### src/rtl/axi_lite_slave_regs_if.sv
// AXI4-Lite bus bundle for axi_lite_slave_regs.
// The master drives requests and response readies; the slave drives the rest.
interface axi_lite_slave_regs_if #(
  parameter int ALEN = 32,
  parameter int DLEN = 32
);
  logic              awvalid;
  logic              awready;
  logic [ALEN-1:0]   awaddr;
  logic [2:0]        awprot;
  logic              wvalid;
  logic              wready;
  logic [DLEN-1:0]   wdata;
  logic [DLEN/8-1:0] wstrb;
  logic              bvalid;
  logic              bready;
  logic [1:0]        bresp;
  logic              arvalid;
  logic              arready;
  logic [ALEN-1:0]   araddr;
  logic [2:0]        arprot;
  logic              rvalid;
  logic              rready;
  logic [DLEN-1:0]   rdata;
  logic [1:0]        rresp;

  modport master (
    output awvalid, awaddr, awprot,
    output wvalid, wdata, wstrb,
    output bready,
    output arvalid, araddr, arprot,
    output rready,
    input  awready, wready,
    input  bvalid, bresp,
    input  arready,
    input  rvalid, rdata, rresp
  );

  modport slave (
    input  awvalid, awaddr, awprot,
    input  wvalid, wdata, wstrb,
    input  bready,
    input  arvalid, araddr, arprot,
    input  rready,
    output awready, wready,
    output bvalid, bresp,
    output arready,
    output rvalid, rdata, rresp
  );
endinterface

### src/rtl/axi_lite_slave_regs.sv
// AXI4-Lite slave exposing NREGS DLEN-bit registers.
// Define AXIL_SLAVE_STRB_EN to honour wstrb byte lanes on writes.
module axi_lite_slave_regs #(
  parameter int ALEN  = 32,
  parameter int DLEN  = 32,
  parameter int NREGS = 16
) (
  input  logic                  aclk,
  input  logic                  aresetn,
  axi_lite_slave_regs_if.slave  s_axi,
  output logic [NREGS*DLEN-1:0] regs_o,
  output logic [NREGS-1:0]      wr_pulse_o
);
  localparam int SB  = DLEN / 8;
  localparam int OFF = $clog2(SB);
  localparam int NB  = $clog2(NREGS);
  localparam int HI  = OFF + NB;

  typedef enum logic [1:0] {
    W_IDLE,
    W_WAIT_D,
    W_WAIT_A,
    W_RESP
  } wst_t;

  typedef enum logic {
    R_IDLE,
    R_DATA
  } rdst_t;

  wst_t             r_wst;
  wst_t             w_wst_nxt;
  rdst_t            r_rst;
  rdst_t            w_rst_nxt;
  logic             r_live;
  logic [DLEN-1:0]  r_regs [NREGS];
  logic [NB-1:0]    r_aw_idx;
  logic             r_aw_ok;
  logic [DLEN-1:0]  r_wdata;
  logic [NREGS-1:0] r_wr_pulse;
  logic [1:0]       r_bresp;
  logic [1:0]       r_rresp;
  logic [DLEN-1:0]  r_rdata;

  logic             w_aw_hs;
  logic             w_w_hs;
  logic             w_b_hs;
  logic             w_ar_hs;
  logic             w_r_hs;
  logic             w_wr_go;
  logic [NB-1:0]    w_aw_idx;
  logic [NB-1:0]    w_ar_idx;
  logic [NB-1:0]    w_cidx;
  logic             w_aw_ok;
  logic             w_ar_ok;
  logic             w_cok;
  logic [DLEN-1:0]  w_cdata;
  logic [DLEN-1:0]  w_new;
  logic             w_unused;

  assign s_axi.awready = r_live &&
    (r_wst == W_IDLE || r_wst == W_WAIT_A);
  assign s_axi.wready  = r_live &&
    (r_wst == W_IDLE || r_wst == W_WAIT_D);
  assign s_axi.bvalid  = (r_wst == W_RESP);
  assign s_axi.bresp   = r_bresp;
  assign s_axi.arready = r_live && (r_rst == R_IDLE);
  assign s_axi.rvalid  = (r_rst == R_DATA);
  assign s_axi.rdata   = r_rdata;
  assign s_axi.rresp   = r_rresp;

  assign w_aw_hs = s_axi.awvalid && s_axi.awready;
  assign w_w_hs  = s_axi.wvalid  && s_axi.wready;
  assign w_b_hs  = s_axi.bvalid  && s_axi.bready;
  assign w_ar_hs = s_axi.arvalid && s_axi.arready;
  assign w_r_hs  = s_axi.rvalid  && s_axi.rready;

  assign w_aw_idx = s_axi.awaddr[OFF +: NB];
  assign w_ar_idx = s_axi.araddr[OFF +: NB];
  assign w_aw_ok  = ~|s_axi.awaddr[ALEN-1:HI];
  assign w_ar_ok  = ~|s_axi.araddr[ALEN-1:HI];

  // The commit takes whichever half arrived earlier from its holding reg.
  assign w_cidx  = (r_wst == W_WAIT_D) ? r_aw_idx : w_aw_idx;
  assign w_cok   = (r_wst == W_WAIT_D) ? r_aw_ok : w_aw_ok;
  assign w_cdata = (r_wst == W_WAIT_A) ? r_wdata : s_axi.wdata;

`ifdef AXIL_SLAVE_STRB_EN
  logic [SB-1:0] r_wstrb;
  logic [SB-1:0] w_cstrb;

  assign w_cstrb = (r_wst == W_WAIT_A) ? r_wstrb : s_axi.wstrb;

  // Merge enabled byte lanes into the current register value.
  always_comb begin
    w_new = r_regs[w_cidx];
    for (int b = 0; b < SB; b++) begin
      if (w_cstrb[b]) w_new[b*8 +: 8] = w_cdata[b*8 +: 8];
    end
  end

  // Hold the strobes of an early W beat.
  always_ff @(posedge aclk or negedge aresetn) begin
    if (!aresetn)    r_wstrb <= '0;
    else if (w_w_hs) r_wstrb <= s_axi.wstrb;
  end

  assign w_unused = ^{s_axi.awprot, s_axi.arprot,
                      s_axi.awaddr[OFF-1:0],
                      s_axi.araddr[OFF-1:0]};
`else
  assign w_new    = w_cdata;
  assign w_unused = ^{s_axi.awprot, s_axi.arprot,
                      s_axi.awaddr[OFF-1:0],
                      s_axi.araddr[OFF-1:0],
                      s_axi.wstrb};
`endif

  // State registers; readies stay low until the first edge after reset.
  always_ff @(posedge aclk or negedge aresetn) begin
    if (!aresetn) begin
      r_wst  <= W_IDLE;
      r_rst  <= R_IDLE;
      r_live <= 1'b0;
    end else begin
      r_wst  <= w_wst_nxt;
      r_rst  <= w_rst_nxt;
      r_live <= 1'b1;
    end
  end

  // Write FSM: pair AW and W in either order, then hold the response.
  always_comb begin
    w_wst_nxt = r_wst;
    w_wr_go   = 1'b0;
    unique case (r_wst)
      W_IDLE: begin
        if (w_aw_hs && w_w_hs) begin
          w_wst_nxt = W_RESP;
          w_wr_go   = 1'b1;
        end else if (w_aw_hs) begin
          w_wst_nxt = W_WAIT_D;
        end else if (w_w_hs) begin
          w_wst_nxt = W_WAIT_A;
        end
      end
      W_WAIT_D: begin
        if (w_w_hs) begin
          w_wst_nxt = W_RESP;
          w_wr_go   = 1'b1;
        end
      end
      W_WAIT_A: begin
        if (w_aw_hs) begin
          w_wst_nxt = W_RESP;
          w_wr_go   = 1'b1;
        end
      end
      W_RESP: begin
        if (w_b_hs) w_wst_nxt = W_IDLE;
      end
    endcase
  end

  // Read FSM: one outstanding read, data held until accepted.
  always_comb begin
    w_rst_nxt = r_rst;
    unique case (r_rst)
      R_IDLE: if (w_ar_hs) w_rst_nxt = R_DATA;
      R_DATA: if (w_r_hs)  w_rst_nxt = R_IDLE;
    endcase
  end

  // Capture the early half of a split write.
  always_ff @(posedge aclk or negedge aresetn) begin
    if (!aresetn) begin
      r_aw_idx <= '0;
      r_aw_ok  <= 1'b0;
      r_wdata  <= '0;
    end else begin
      if (w_aw_hs) begin
        r_aw_idx <= w_aw_idx;
        r_aw_ok  <= w_aw_ok;
      end
      if (w_w_hs) r_wdata <= s_axi.wdata;
    end
  end

  // Register file update, write pulse and write response.
  always_ff @(posedge aclk or negedge aresetn) begin
    if (!aresetn) begin
      for (int i = 0; i < NREGS; i++) r_regs[i] <= '0;
      r_wr_pulse <= '0;
      r_bresp    <= 2'b00;
    end else begin
      r_wr_pulse <= '0;
      if (w_wr_go) begin
        r_bresp <= w_cok ? 2'b00 : 2'b10;
        if (w_cok) begin
          r_regs[w_cidx]     <= w_new;
          r_wr_pulse[w_cidx] <= 1'b1;
        end
      end
    end
  end

  // Read data is sampled at AR acceptance, before any same-cycle write.
  always_ff @(posedge aclk or negedge aresetn) begin
    if (!aresetn) begin
      r_rdata <= '0;
      r_rresp <= 2'b00;
    end else if (w_ar_hs) begin
      r_rdata <= w_ar_ok ? r_regs[w_ar_idx] : '0;
      r_rresp <= w_ar_ok ? 2'b00 : 2'b10;
    end
  end

  for (genvar gi = 0; gi < NREGS; gi++) begin : g_regs
    assign regs_o[gi*DLEN +: DLEN] = r_regs[gi];
  end

  assign wr_pulse_o = r_wr_pulse;

endmodule

### src/flat_wrapper.sv
// flat-port wrapper written by rule: the top's interface ports become plain ports
module axi_lite_slave_regs_flat 
#(
  parameter int ALEN  = 32,
  parameter int DLEN  = 32,
  parameter int NREGS = 16
)
  (aclk, aresetn, regs_o, wr_pulse_o, s_axi_awvalid, s_axi_awaddr, s_axi_awprot, s_axi_wvalid, s_axi_wdata, s_axi_wstrb, s_axi_bready, s_axi_arvalid, s_axi_araddr, s_axi_arprot, s_axi_rready, s_axi_awready, s_axi_wready, s_axi_bvalid, s_axi_bresp, s_axi_arready, s_axi_rvalid, s_axi_rdata, s_axi_rresp);
  axi_lite_slave_regs_if #(.ALEN(ALEN), .DLEN(DLEN)) s_axi_i ();
  input  logic aclk;
  input  logic aresetn;
  output logic [NREGS*DLEN-1:0] regs_o;
  output logic [NREGS-1:0] wr_pulse_o;
  input wire logic [$bits(s_axi_i.awvalid)-1:0] s_axi_awvalid;
  input wire logic [$bits(s_axi_i.awaddr)-1:0] s_axi_awaddr;
  input wire logic [$bits(s_axi_i.awprot)-1:0] s_axi_awprot;
  input wire logic [$bits(s_axi_i.wvalid)-1:0] s_axi_wvalid;
  input wire logic [$bits(s_axi_i.wdata)-1:0] s_axi_wdata;
  input wire logic [$bits(s_axi_i.wstrb)-1:0] s_axi_wstrb;
  input wire logic [$bits(s_axi_i.bready)-1:0] s_axi_bready;
  input wire logic [$bits(s_axi_i.arvalid)-1:0] s_axi_arvalid;
  input wire logic [$bits(s_axi_i.araddr)-1:0] s_axi_araddr;
  input wire logic [$bits(s_axi_i.arprot)-1:0] s_axi_arprot;
  input wire logic [$bits(s_axi_i.rready)-1:0] s_axi_rready;
  output wire logic [$bits(s_axi_i.awready)-1:0] s_axi_awready;
  output wire logic [$bits(s_axi_i.wready)-1:0] s_axi_wready;
  output wire logic [$bits(s_axi_i.bvalid)-1:0] s_axi_bvalid;
  output wire logic [$bits(s_axi_i.bresp)-1:0] s_axi_bresp;
  output wire logic [$bits(s_axi_i.arready)-1:0] s_axi_arready;
  output wire logic [$bits(s_axi_i.rvalid)-1:0] s_axi_rvalid;
  output wire logic [$bits(s_axi_i.rdata)-1:0] s_axi_rdata;
  output wire logic [$bits(s_axi_i.rresp)-1:0] s_axi_rresp;
  assign s_axi_i.awvalid = s_axi_awvalid;
  assign s_axi_i.awaddr = s_axi_awaddr;
  assign s_axi_i.awprot = s_axi_awprot;
  assign s_axi_i.wvalid = s_axi_wvalid;
  assign s_axi_i.wdata = s_axi_wdata;
  assign s_axi_i.wstrb = s_axi_wstrb;
  assign s_axi_i.bready = s_axi_bready;
  assign s_axi_i.arvalid = s_axi_arvalid;
  assign s_axi_i.araddr = s_axi_araddr;
  assign s_axi_i.arprot = s_axi_arprot;
  assign s_axi_i.rready = s_axi_rready;
  assign s_axi_awready = s_axi_i.awready;
  assign s_axi_wready = s_axi_i.wready;
  assign s_axi_bvalid = s_axi_i.bvalid;
  assign s_axi_bresp = s_axi_i.bresp;
  assign s_axi_arready = s_axi_i.arready;
  assign s_axi_rvalid = s_axi_i.rvalid;
  assign s_axi_rdata = s_axi_i.rdata;
  assign s_axi_rresp = s_axi_i.rresp;
  axi_lite_slave_regs #(.ALEN(ALEN), .DLEN(DLEN), .NREGS(NREGS)) u_core (.aclk(aclk), .aresetn(aresetn), .s_axi(s_axi_i), .regs_o(regs_o), .wr_pulse_o(wr_pulse_o));
endmodule
### config.mk
export PLATFORM = ihp-sg13g2
export DESIGN_NAME = axi_lite_slave_regs_flat
export DESIGN_NICKNAME = d
export VERILOG_FILES = /design/src/rtl/axi_lite_slave_regs_if.sv /design/src/rtl/axi_lite_slave_regs.sv /design/src/flat_wrapper.sv
export SDC_FILE = /design/constraint.sdc
export NUM_CORES = 1
export LEC_CHECK = 0
export BUFFER_PORTS_ARGS = -buffer_cell sg13g2_buf_2
export CAP_MARGIN = 20
export CORE_MARGIN = 20
export CORE_UTILIZATION = 45
export DETAILED_ROUTE_END_ITERATION = 7
export PLACE_DENSITY = 0.78
export SYNTH_ARGS = -nofsm -noshare
export SYNTH_HDL_FRONTEND = slang
export SYNTH_SLANG_ARGS = --single-unit
### constraint.sdc
create_clock -name aclk -period 1.68 [get_ports aclk]
set_input_delay 0.084 -clock aclk [delete_from_list [all_inputs] [get_ports aclk]]
set_output_delay 0.084 -clock aclk [all_outputs]
set_load 0.05 [all_outputs]
### Word level (Yosys, flattened, before mapping)

Cells that the tools add are included.
W data, S select, Z words.

* register bits: 605
* input port bits: 113
* output and inout port bits: 569
* word-level logic and storage cells: 90

* magnitude comparators: 5
* eq/ne operators: 7
* multiplexer cells: 30
* bitwise gates (word level): 3
* reductions and logical operators: 19

Operators by type and width (number)
* $bwmux W512: 1
* $mux W32: 5
* $bmux W32 S4: 1
* $demux W32 S4: 1
* $reduce_or A26 Y1: 2
* $mux W16: 2
* $mux W2: 8
* $logic_and A1 B1 Y1: 11
* $ge A5 B5 Y1 const B: 2
* $not A4 Y5: 2
* $pmux W2 S4: 1
* $mux W1: 7
* $lt A4 B5 Y1 const B: 1
* $lt A5 B1 Y1 const B: 1
* $demux W1 S4: 1
* $eq A2 B2 Y1 const B: 2
* $ge A4 B1 Y1 const B: 1
* $mux W4: 1
* $ne A2 B1 Y1 const B: 2
* $ne A4 B2 Y1 const B: 1
* $reduce_and A4 Y1: 1
* $pmux W1 S3: 1
* $eq A2 B1 Y1 const B: 1
* $logic_not A2 Y1: 1
* 6 further kinds: 7

### Depth between registers and ports, before layout

Gate-level depths: netlist of the first run.

* depth in word-level cells: 8
* depth in mapped cells: 10
* gate-level depth less buffers: 5

### Worst setup path after synthesis of the first run

Ideal clock, no wire load.

* kind: register to register
* start point: register u_core.r_rst, in the netlist u_core.s_axi.rvalid
* end point: register u_core.r_rdata[10], in the netlist u_core.s_axi.rdata[10]
* setup time: 0.118 ns
* arrival time: 1.399 ns
* data required time: 1.562 ns
* slack: 0.163 ns
* cell stages (with the launch flop): 9
* buffers on the path: 3
* period minus slack after synthesis: 1.517 ns
* path through: dfrbpq_1 nor2b_1 nand2_1 buf_2 nor4_1 buf_2 buf_4 a22oi_1 inv_1

* longest elaborated chain between the ends: 3

RTL lines
* start: declaration: line axi_lite_slave_regs.sv:33 `rdst_t r_rst;`
* start signal: assignment: line axi_lite_slave_regs.sv:127 `r_rst <= w_rst_nxt;`
* $not A1 Y1: line axi_lite_slave_regs.sv:67 `assign s_axi.arready = r_live && (r_rst == R_IDLE);`
* $logic_and A1 B1 Y1: line axi_lite_slave_regs.sv:67
* named net s_axi_arready: line flat_wrapper.sv:29 `output wire logic [$bits(s_axi_i.arready)-1:0] s_axi_arready;`
* $logic_and A1 B1 Y1: line axi_lite_slave_regs.sv:75 `assign w_ar_hs = s_axi.arvalid && s_axi.arready;`
* end signal: assignment: line axi_lite_slave_regs.sv:213 `r_rdata <= w_ar_ok ? r_regs[w_ar_idx] : '0;`
* end: declaration: line axi_lite_slave_regs.sv:43 `logic [DLEN-1:0] r_rdata;`

The timed path passes the listed nets, and every way through them passes these cells.
A chain may end at the register's enable or synchronous reset.

### Worst setup path in the final report of the first run

* start point: register u_core.r_wst[1]
* end point: register u_core.r_regs, in the netlist u_core.regs_o[346]

* longest elaborated chain between the ends: 8
* elaborated cells on any way between the ends: 25
* classes of those cells: order compare: 2; eq/ne: 2; mux: 10; bitwise: 1; reduce/logical: 10

RTL lines
* start: declaration: line axi_lite_slave_regs.sv:31 `wst_t r_wst;`
* start signal: assignment: line axi_lite_slave_regs.sv:126 `r_wst <= w_wst_nxt;`
* $eq A2 B1 Y1 (tied with other cells)
* $mux W4 (tied with other cells): line axi_lite_slave_regs.sv:84 `assign w_cidx = (r_wst == W_WAIT_D) ? r_aw_idx : w_aw_idx;`
* $not A4 Y5 (not written as such) (tied with other cells): line axi_lite_slave_regs.sv:200 `r_regs[w_cidx] <= w_new;`
* $ge A5 B5 Y1 (not written as such) (tied with other cells): line axi_lite_slave_regs.sv:200
* $logic_and A1 B1 Y1 (on tied branches): line axi_lite_slave_regs.sv:200, axi_lite_slave_regs.sv:138
* $mux W32 (not written as such) / $mux W1 (equally long branches): line axi_lite_slave_regs.sv:200, axi_lite_slave_regs.sv:138
* $demux W32 S4 / $pmux W1 S3 (equally long branches): line axi_lite_slave_regs.sv:200, axi_lite_slave_regs.sv:136
* $bwmux W512 / $reduce_and A2 Y1 (equally long branches)
* end signal: indexed assignment: line axi_lite_slave_regs.sv:200
* end: declaration: line axi_lite_slave_regs.sv:36 `logic [DLEN-1:0] r_regs [NREGS];`

Several ways; a longest one is shown, not always the timed one.

==> out/metrics.cfg, run 1 <==
[cells_and_area]
seq_area_um2=29500
diodes=0
final_common_cell=buf_2
drive_gt1_share_pct=33.9
layout_common_cells=713 x buf_2, 602 x dfrbpq_1, 580 x mux2_1
final_cell_area_um2=63400
multiInputGateArea_um2=17800
fin_util_pct=56.7
fillers=5257
area.growth.synth_to_final_pct=24.2
num-nets-final=2907

[detailed_routing]
ant_nets=0
routedWlPerCell_um=52.4
via_count=20000
routed_via_density=7.16
drt-initial-drc-count=1320
drc=0
routed_wl_um=146000
firstDrtPassIters=5

[setup_path]
required_ns=1.91
path_class=reg2reg
start_kind=flip-flop
cp-end-kind=flip-flop
arrival_ns=1.91
critPathMaxFanout=8

[outcome]
outcome=finished with violations
violations=fanout limit

[global_route]
grt_first_pass_wirelength_um=202000
use_metal2_pct=30.3
grt.total_usage_pct=13.0
grt_pass1_vias=20800
grt_use_metal3_pct=22.0
grt-ovfl-total=0
grt_antenna_before_repair=4
grt_max_degree=17
use_metal4_pct=0.602
grt.busiest_layer=Metal2

[timing]
finClkSkew_ns=0.0235
min_period_ns=1.68
drv_fanout=1
finalHoldViolations=0
min_period_over_period_pct=99.9
tightest_slew_ns=0.355
setup_viol_count_final=0
fmax_ghz=0.596
slew_headroom_pct=85.9
drv_slew=0
rsz0062_at_grt=true

[place]
gp_congestion=0.641
portBuffers=665
place_area_um2=58200
post-dp-hpwl_um=115000

[clocking]
cts_max_path_buffers=3
clk_latency_ns=0.35
cts_buffers=93
clkTransAtPathRegs_ns=0.02
htree_levels=4
cts_tree=built
clock-root-buffer=buf_16
cts.sinks=603

[floorplanning]
fp-row-count=88
pin_count=682
chipHeight_um=377
nWellTaps=0
start_util_pct=45.6
core-area_um2=112000
design.die.area_um2=142000
die_x_um=377

[power]
p_per_area_nw_per_um2=795
ir_drop_uv=19300
p_leak_nw=3630
finalPower_mw=50.4

[synthesis]
syn_avg_cell_area_um2=28.5
yosysUniqueCellTypes=33
syn_area_um2=51100
yosys_warnings=1
synth_seq_cells=603
synthCells=1794
synth_ff_type=dfrbpq_1
ys_seq_area_share_pct=57.8

[flow_run]
maxCapViolCount=0

[min_path]
worst_hold_path_type=in2reg

==> cell families after synthesis <==
logic type             synth area share [%]
muxes                                  30.1
DFF                                    57.8
buffers and inverters                  7.34
AOI/OAI and AO/OA                      2.69
and+or+nand+nor                        1.97
other                                0.0284
==> path summary, 6_finish.rpt <==
path                                                   startpoint                           endpoint  slack, ns  cells past startpoint
worst max-delay path                  u_core.r_wst[1]$_DFFE_PN0P_     u_core.regs_o[346]$_DFFE_PN0P_      0.002                      8
worst min-delay path                                s_axi_awvalid  u_core.s_axi.bresp[1]$_DFFE_PN0P_       0.10                      4
worst max register to register        u_core.r_wst[1]$_DFFE_PN0P_     u_core.regs_o[346]$_DFFE_PN0P_      0.002                      8
worst min register to register  u_core.s_axi.rresp[1]$_DFFE_PN0P_  u_core.s_axi.rresp[1]$_DFFE_PN0P_       0.30                      2
max in group asynchronous                                 aresetn     u_core.regs_o[392]$_DFFE_PN0P_       0.61                      6
min in group asynchronous                                 aresetn     u_core.regs_o[231]$_DFFE_PN0P_       0.18                      2
==> synthesized netlist by cell type, types with 6 or more instances <==
cell type | number | area [um2]
buf_1 | 61 | 443
buf_4 | 27 | 392
nor2_1 | 9 | 65.3
dfrbpq_1 | 603 | 29500
o21ai_1 | 6 | 54.4
inv_1 | 36 | 196
a22oi_1 | 97 | 1050
buf_2 | 55 | 499
nor4_1 | 6 | 65.3
a21oi_1 | 9 | 81.6
buf_8 | 46 | 1090
buf_16 | 25 | 1130
mux2_1 | 580 | 10500
nand2_1 | 44 | 319
a221oi_1 | 12 | 174
nand4_1 | 7 | 76.2
mux4_1 | 128 | 4880
nor2b_1 | 9 | 81.6
nor4_2 | 6 | 131
==> metal layers <==
| layer | wire [um] | part of all wire [%] |
|---|---|---|
| Metal5 | 208 | 0.14 |
| Metal4 | 5670 | 3.9 |
| Metal2 | 71900 | 49 |
| Metal3 | 68700 | 47 |
==> critical path: stages, from the launching register on <==
cell      delay (ns)
dfrbpq_1        0.21
nand2b_2        0.19
nor2_1          0.14
nand2_1         0.18
a221oi_1        0.26
buf_2           0.15
buf_4           0.16
buf_1           0.12
mux2_1          0.17
==> report_power, final <==
group	switching, mW	internal, mW	total (mW)
Clock	4.33	8.47	12.8
Combinational	7.74	4.38	12.1
Sequential	1.91	23.6	25.5
==> sequential cells by signal (all words and copies together) (netlist names) <==
| name | flops |
|---|---|
| u_core.r_aw_ok | 1 |
| u_core.regs_o | 512 |
| u_core.r_aw_idx | 4 |
| u_core.s_axi.bresp | 1 |
| u_core.s_axi.rvalid | 1 |
| u_core.r_wst | 2 |
| u_core.r_wdata | 32 |
| u_core.s_axi.rresp | 1 |
| u_core.r_live | 1 |
| u_core.s_axi.rdata | 32 |
| u_core.wr_pulse_o | 16 |
==> layout make-up <==
cell class,instances,share of cell area [%]
clock buffers,98,7.01
inverters,36,0.309
multi-input cells,939,28.1
flip-flops and latches,603,46.6
tie cells,3,0.0343
repair buffers,1118,18.0
==> repair_timing <==
item                                    in CTS  in global routing
setup buffers                                5                  9
pin swaps                                    2                  9
endpoints found under the setup margin     158                176
hold buffers                                39                  0
hold endpoints to repair                    39                  0
resized for setup                            1                  9
==> through the flow <==
step | std cells | worst slack (ns) | TNS [ns] | hold WS (ns)
2_1_floorplan | 1795 | 0.163 | 0 | 0.157
3_3_place_gp | 2645 | -0.336 | -19.19 | 0.227
3_5_place_dp | 2646 | -0.387 | -46.75 | 0.227
4_1_cts | 2788 | 0.0285 | 0 | 0.0433
5_1_grt | 2797 | -0.0238 | -0.286 | 0.0574
6_report | 2797 | 0.00193 | 0 | 0.104
(Power assumes the default switching activity.)
==> run 2, diff against run 1 <==
--- a/config.mk
+++ b/config.mk
@@ -7,6 +7,7 @@
 export LEC_CHECK = 0
 export BUFFER_PORTS_ARGS = -buffer_cell sg13g2_buf_2
 export CAP_MARGIN = 20
+export CORE_ASPECT_RATIO = 0.7
 export CORE_MARGIN = 20
 export CORE_UTILIZATION = 45
 export DETAILED_ROUTE_END_ITERATION = 7
==> constraint.sdc (replaced) <==
create_clock -name aclk -period 2 [get_ports aclk]
set_input_delay 0.1 -clock aclk [delete_from_list [all_inputs] [get_ports aclk]]
set_output_delay 0.1 -clock aclk [all_outputs]
set_load 0.05 [all_outputs]
==> run 2 against run 1 <==
Against the previous run:
- critical endpoint is now u_core.regs_o[278]$_DFFE_PN0P_
- the flow still finishes with violations (fanout limit)
- setup slack better by 0.14 ns
- via count down 0.57%
- highest routed layer unchanged
- sequential power decreased by 16%
- critical path type unchanged
==> out/metrics.cfg, run 2 (synthesis gave the netlist of run 1 again) <==
[detailed_routing]
wl_metal2_um=77700  ; +8.1%
metal4_length_um=5970  ; +5.4%
top_layer=Metal5
drc=0  ; unchanged
drt-initial-drc-count=1414  ; +7.1%
ant_nets=0  ; unchanged
routed_wl_um=145000  ; -0.83%
routedWlPerCell_um=52.9  ; +1.0%
firstDrtPassIters=6  ; +1
dr_wl_metal3_um=61400  ; -11%
via_count=19900  ; -0.57%
routed_via_density=7.25  ; +1.3%

[global_route]
grt_antenna_before_repair=1  ; -3
grt_pass1_vias=20500  ; -1.7%
grt_max_degree=17  ; unchanged
grt_first_pass_wirelength_um=200000  ; -1.2%
grt.total_usage_pct=12.7  ; -0.31 points
grt-ovfl-total=0  ; unchanged

[setup_path]
critPathMaxFanout=8  ; unchanged
cp_num_cells=9  ; +1
rr_worst_depth=9  ; +1
path_cells=buf_1, nand3b_1, a21oi_1, nor2_2, buf_1, a221oi_1, buf_2, buf_2, mux2_1
r2r-start=u_core.r_wst[0]$_DFFE_PN0P_
start_kind=flip-flop
crit_buf_inv=4  ; +1
r2r_slack_ns=0.14  ; +0.14 ns
crit_family=buffers and inverters
slowest_delay_ns=0.27  ; about the same
rr_endpoint=u_core.regs_o[278]$_DFFE_PN0P_
required_ns=2.20  ; +0.29 ns
cp_slowest_cell=buf_2
arrival_ns=2.06  ; +0.15 ns
cp-end-kind=flip-flop
path_class=reg2reg

[outcome]
outcome=finished with violations
violations=fanout limit

[min_path]
hold_depth=3  ; -1
hold_end=u_core.r_wst[0]$_DFFE_PN0P_
min_from=s_axi_awvalid
worst_hold_path_type=in2reg

[timing]
min_period_over_period_pct=92.8  ; -7.1 points
finalHoldViolations=0  ; unchanged
finClkSkew_ns=0.00667  ; -0.0168 ns
slew_headroom_pct=66.1  ; -20 points
setup_slack_ns=0.145  ; +0.143 ns
drv_fanout=1  ; unchanged
min_period_ns=1.86  ; +0.177 ns
hold_ws_ns=0.0718  ; -0.0325 ns
rsz0062_at_grt=false
tightest_slew_ns=0.850  ; +0.495 ns
fmax_ghz=0.539  ; -9.5%
setup_viol_count_final=0  ; unchanged
drv_slew=0  ; unchanged

[clocking]
clock-root-buffer=buf_16
cts.sinks=603  ; unchanged
htree_levels=4  ; unchanged
clkTransAtPathRegs_ns=0.02  ; about the same
cts_resized=0  ; -1
cts_buffers=93  ; unchanged
cts_max_path_buffers=3  ; unchanged
cts_tree=built
clk_latency_ns=0.33  ; -0.02 ns

[cells_and_area]
seq_area_um2=29500  ; about the same
drive_gt1_share_pct=32.6  ; -1.3 points
num-nets-final=2856  ; -1.8%
fillers=5276  ; +0.36%
area.growth.synth_to_final_pct=21.4
final_common_cell=buf_2
layout_common_cells=730 x buf_2, 603 x dfrbpq_1, 580 x mux2_1
largest_reg_flops=512  ; unchanged
fin_util_pct=55.9  ; -0.79 points
multiInputGateArea_um2=17800  ; -0.17%
diodes=0  ; unchanged
finalNonFillerCells=2746  ; -1.8%

[power]
p_leak_nw=3610  ; -0.35%
p_per_area_nw_per_um2=682  ; -14%
finalPower_mw=42.3  ; -16%
ir_drop_uv=14200  ; -26%

[floorplanning]
nWellTaps=0  ; unchanged
chipHeight_um=322  ; -15%
pin_count=682  ; unchanged
start_util_pct=46.0  ; +0.38 points
core-area_um2=111000  ; -0.83%
fp-row-count=73  ; -17%
design.die.area_um2=143000  ; +0.30%
die_x_um=443  ; +17%

[flow_run]
maxCapViolCount=0  ; unchanged

[place]
place_worst_setup_slack_ns=-0.0430  ; +0.344 ns
post-dp-hpwl_um=114000  ; -1.2%
gp_congestion=0.590  ; -8.0%
dp.cells=2609  ; -1.4%
portBuffers=665  ; unchanged

[run 2: changes by cell type in the layout (fill, tap and decap cells not counted), moves of 2 or more]
cell / change
buf_1: -3
buf_2: +17
buf_4: -13
dlygate4sd3_1: -2
nand2_2: -2
buf_16: -5
buf_8: -45
nand2_1: +2
a21oi_2: -2
a21oi_1: +2
[run 2: metal layers]
metal / GRT usage, % / vias up
Metal1: - / 9140
Metal2: 32.1 / 10000
Metal4: 0.674 / 19
Metal3: 19.4 / 701
Metal5: 0.0213 / -
[run 2: worst reg2reg max path: cells and delay by family, from the launching register on]
family | cells | stage delay (ns)
DFF | 1 | 0.18
and+or+nand+nor | 2 | 0.21
AOI/OAI and AO/OA | 2 | 0.41
muxes | 1 | 0.19
buffers and inverters | 4 | 0.75
[run 2: area by class of cell]
| class | instances | share of cell area (%) |
|---|---|---|
| multi-input cells | 939 | 28.7 |
| clock buffers | 98 | 7.17 |
| tie cells | 3 | 0.0351 |
| repair buffers | 1067 | 16.2 |
| inverters | 36 | 0.316 |
| flip-flops and latches | 603 | 47.6 |
[run 2: how the worst max path moves through the flow]
| stage | startpoint | to | slack (ns) |
|---|---|---|---|
| detailed placement | s_axi_awaddr[19] | u_core.regs_o[445]$_DFFE_PN0P_ | -0.04 |
| global route | u_core.r_live$_DFF_PN0_ | u_core.regs_o[420]$_DFFE_PN0P_ | 0.01 |
| CTS | u_core.r_wst[0]$_DFFE_PN0P_ | u_core.regs_o[115]$_DFFE_PN0P_ | 0.11 |
| floorplan | u_core.s_axi.rvalid$_DFF_PN0_ | u_core.s_axi.rdata[10]$_DFFE_PN0P_ | 0.48 |
| global placement | s_axi_awaddr[30] | u_core.regs_o[115]$_DFFE_PN0P_ | 0.008 |
| finish | u_core.r_wst[0]$_DFFE_PN0P_ | u_core.regs_o[278]$_DFFE_PN0P_ | 0.14 |
[run 2: power breakdown]
group / internal (mW) / switching, mW / total [mW]
Sequential: 19.8 / 1.51 / 21.3
Clock: 7.11 / 3.68 / 10.8
Combinational: 3.61 / 6.57 / 10.2
[run 2: repair_timing]
item	CTS	global route
setup buffers	0	2
endpoints found under the hold margin	38	0
hold buffers	37	0
setup endpoints to repair	0	15
[run 2: per-stage QoR]
step / cell area (um2) / TNS (ns)
global route: 62000 / 0
finish: 62000 / 0
global placement: 57000 / 0
floorplan: 51100 / 0
detailed placement: 57000 / -0.597
CTS: 62000 / 0
==> run 3, diff against run 2 <==
==> constraint.sdc (replaced) <==
create_clock -name aclk -period 2.4 [get_ports aclk]
set_input_delay 0.12 -clock aclk [delete_from_list [all_inputs] [get_ports aclk]]
set_output_delay 0.12 -clock aclk [all_outputs]
set_load 0.05 [all_outputs]
==> run 3 against run 2 <==
Against the previous run:
- sequential share of layout area up 0.45 points
- sequential cell count unchanged
- the run still ends with fanout limit unresolved
- sequential power down 17%
- final cell count down 0.51%
- combinational power down 17%
- design area down 0.93%
- wire length down 0.97%
==> out/metrics.cfg, run 3 (synthesis gave the netlist of run 1 again) <==
[place]
post-dp-hpwl_um=113000  ; -0.73%
dp.cells=2603  ; -0.23%
portBuffers=665  ; unchanged
gp_congestion=0.589  ; -0.24%

[detailed_routing]
routed_via_density=7.26  ; +0.11%
firstDrtPassIters=4  ; -2
via_count=19800  ; -0.40%
metal4_length_um=5940  ; -0.55%
routedWlPerCell_um=52.6  ; -0.47%
drc=0  ; unchanged
wl_metal2_um=75900  ; -2.3%
drt-initial-drc-count=1276  ; -9.8%
dr_wl_metal3_um=61900  ; +0.75%
ant_nets=0  ; unchanged
routed_wl_um=144000  ; -0.97%

[timing]
drv_fanout=1  ; unchanged
setup_viol_count_final=0  ; unchanged
drv_slew=0  ; unchanged
finalHoldViolations=0  ; unchanged
min_period_ns=2.10  ; +0.245 ns
final.setup.tns_ns=0  ; unchanged
finClkSkew_ns=0.0303  ; +0.0236 ns
slew_headroom_pct=70.1  ; +4.0 points
tightest_slew_ns=0.750  ; -0.0994 ns
min_period_over_period_pct=87.5  ; -5.2 points
rsz0062_at_grt=false
fmax_ghz=0.476  ; -12%

[clocking]
cts.sinks=603  ; unchanged
htree_levels=4  ; unchanged
clock-root-buffer=buf_16
cts_max_path_buffers=3  ; unchanged
cts_buffers=93  ; unchanged
cts_resized=0  ; unchanged
clkTransAtPathRegs_ns=0.03  ; about the same
cts_tree=built
clk_latency_ns=0.35  ; +0.02 ns

[flow_run]
maxCapViolCount=0  ; unchanged

[floorplanning]
design.die.area_um2=143000  ; unchanged
pin_count=682  ; unchanged
core-area_um2=111000  ; unchanged
die_x_um=443  ; unchanged
nWellTaps=0  ; unchanged
chipHeight_um=322  ; unchanged
start_util_pct=46.0  ; unchanged
fp-row-count=73  ; unchanged

[power]
p_per_area_nw_per_um2=573  ; -16%
finalPower_mw=35.2  ; -17%
p_leak_nw=3630  ; +0.41%
ir_drop_uv=5850  ; -59%

[cells_and_area]
layout_common_cells=735 x buf_2, 603 x dfrbpq_1, 580 x mux2_1
drive_gt1_share_pct=31.5  ; -1.1 points
num-nets-final=2842  ; -0.49%
diodes=0  ; unchanged
final_common_cell=buf_2
finalNonFillerCells=2732  ; -0.51%
area.growth.synth_to_final_pct=20.3
largest_reg_flops=512  ; unchanged

[global_route]
grt_first_pass_wirelength_um=198000  ; -1.2%
grt_pass1_vias=20300  ; -0.83%
grt-ovfl-total=0  ; unchanged
grt_max_degree=17  ; unchanged
grt_antenna_before_repair=1  ; unchanged
grt.total_usage_pct=12.6  ; -0.12 points

[setup_path]
path_class=reg2reg
cp-end-kind=flip-flop
required_ns=2.61  ; +0.41 ns
start_kind=flip-flop
arrival_ns=2.31  ; +0.25 ns
critPathMaxFanout=8  ; unchanged

[outcome]
violations=fanout limit
outcome=finished with violations

[min_path]
worst_hold_path_type=in2reg

==> run 3: what timing repair did <==
item,in CTS,in global routing
hold buffers,30,1
setup buffers,0,0
endpoints found under the hold margin,30,1
==> run 3: cell type report <==
type	count	area, um2
Fill cell	5354	49500
Inverter	36	196
Sequential cell	603	29500
Multi-Input combinational cell	939	17800
Timing Repair Buffer	1053	9460
Tie cell	3	21.8
Clock buffer	98	4450
==> run 3: worst paths after layout <==
check | from | endpoint | slack, ns | depth (start not counted)
worst max-delay path | u_core.r_wst[0]$_DFFE_PN0P_ | u_core.regs_o[283]$_DFFE_PN0P_ | 0.30 | 8
worst min-delay path | s_axi_wdata[8] | u_core.r_wdata[8]$_DFFE_PN0P_ | 0.02 | 2
worst max register to register | u_core.r_wst[0]$_DFFE_PN0P_ | u_core.regs_o[283]$_DFFE_PN0P_ | 0.30 | 8
worst min register to register | u_core.s_axi.rresp[1]$_DFFE_PN0P_ | u_core.s_axi.rresp[1]$_DFFE_PN0P_ | 0.31 | 2
max in group asynchronous | aresetn | u_core.regs_o[351]$_DFFE_PN0P_ | 1.39 | 5
min in group asynchronous | aresetn | u_core.regs_o[407]$_DFFE_PN0P_ | 0.26 | 2
==> run 3: report_power, final <==
part	total, mW	internal, mW	switching (mW)
Combinational	8.46	2.98	5.48
Clock	9.01	5.93	3.08
Sequential	17.7	16.5	1.24
==> run 3: metrics by stage <==
| step | worst slack (ns) | hold slack (ns) | area [um2] | utilization [%] |
|---|---|---|---|---|
| after detailed placement | 0.212 | 0.281 | 56500 | 50.9 |
| final | 0.300 | 0.0196 | 61500 | 55.4 |
| after floorplan | 0.883 | 0.193 | 51100 | - |
| after CTS | 0.415 | 0.000512 | 61400 | 55.3 |
| after global placement | 0.281 | 0.257 | 56500 | 50.9 |
| after global routing | 0.217 | 0.00174 | 61500 | 55.4 |
==> run 3: worst max-delay path, cell delays in order, from the launching register on <==
cell and delay, ns:
dfrbpq_1 0.18, buf_1 0.15, inv_1 0.11, nand2_1 0.42, buf_1 0.35, mux2_1 0.27
buf_1 0.16, buf_1 0.21, mux2_1 0.14
==> run 3: per-layer routing <==
layer	GRT usage, %	part of all wire [%]	vias to the layer above
Metal1	-	-	9079
Metal3	19.6	43	728
Metal5	0	0.040	-
Metal2	31.6	53	10000
Metal4	0.402	4.1	8
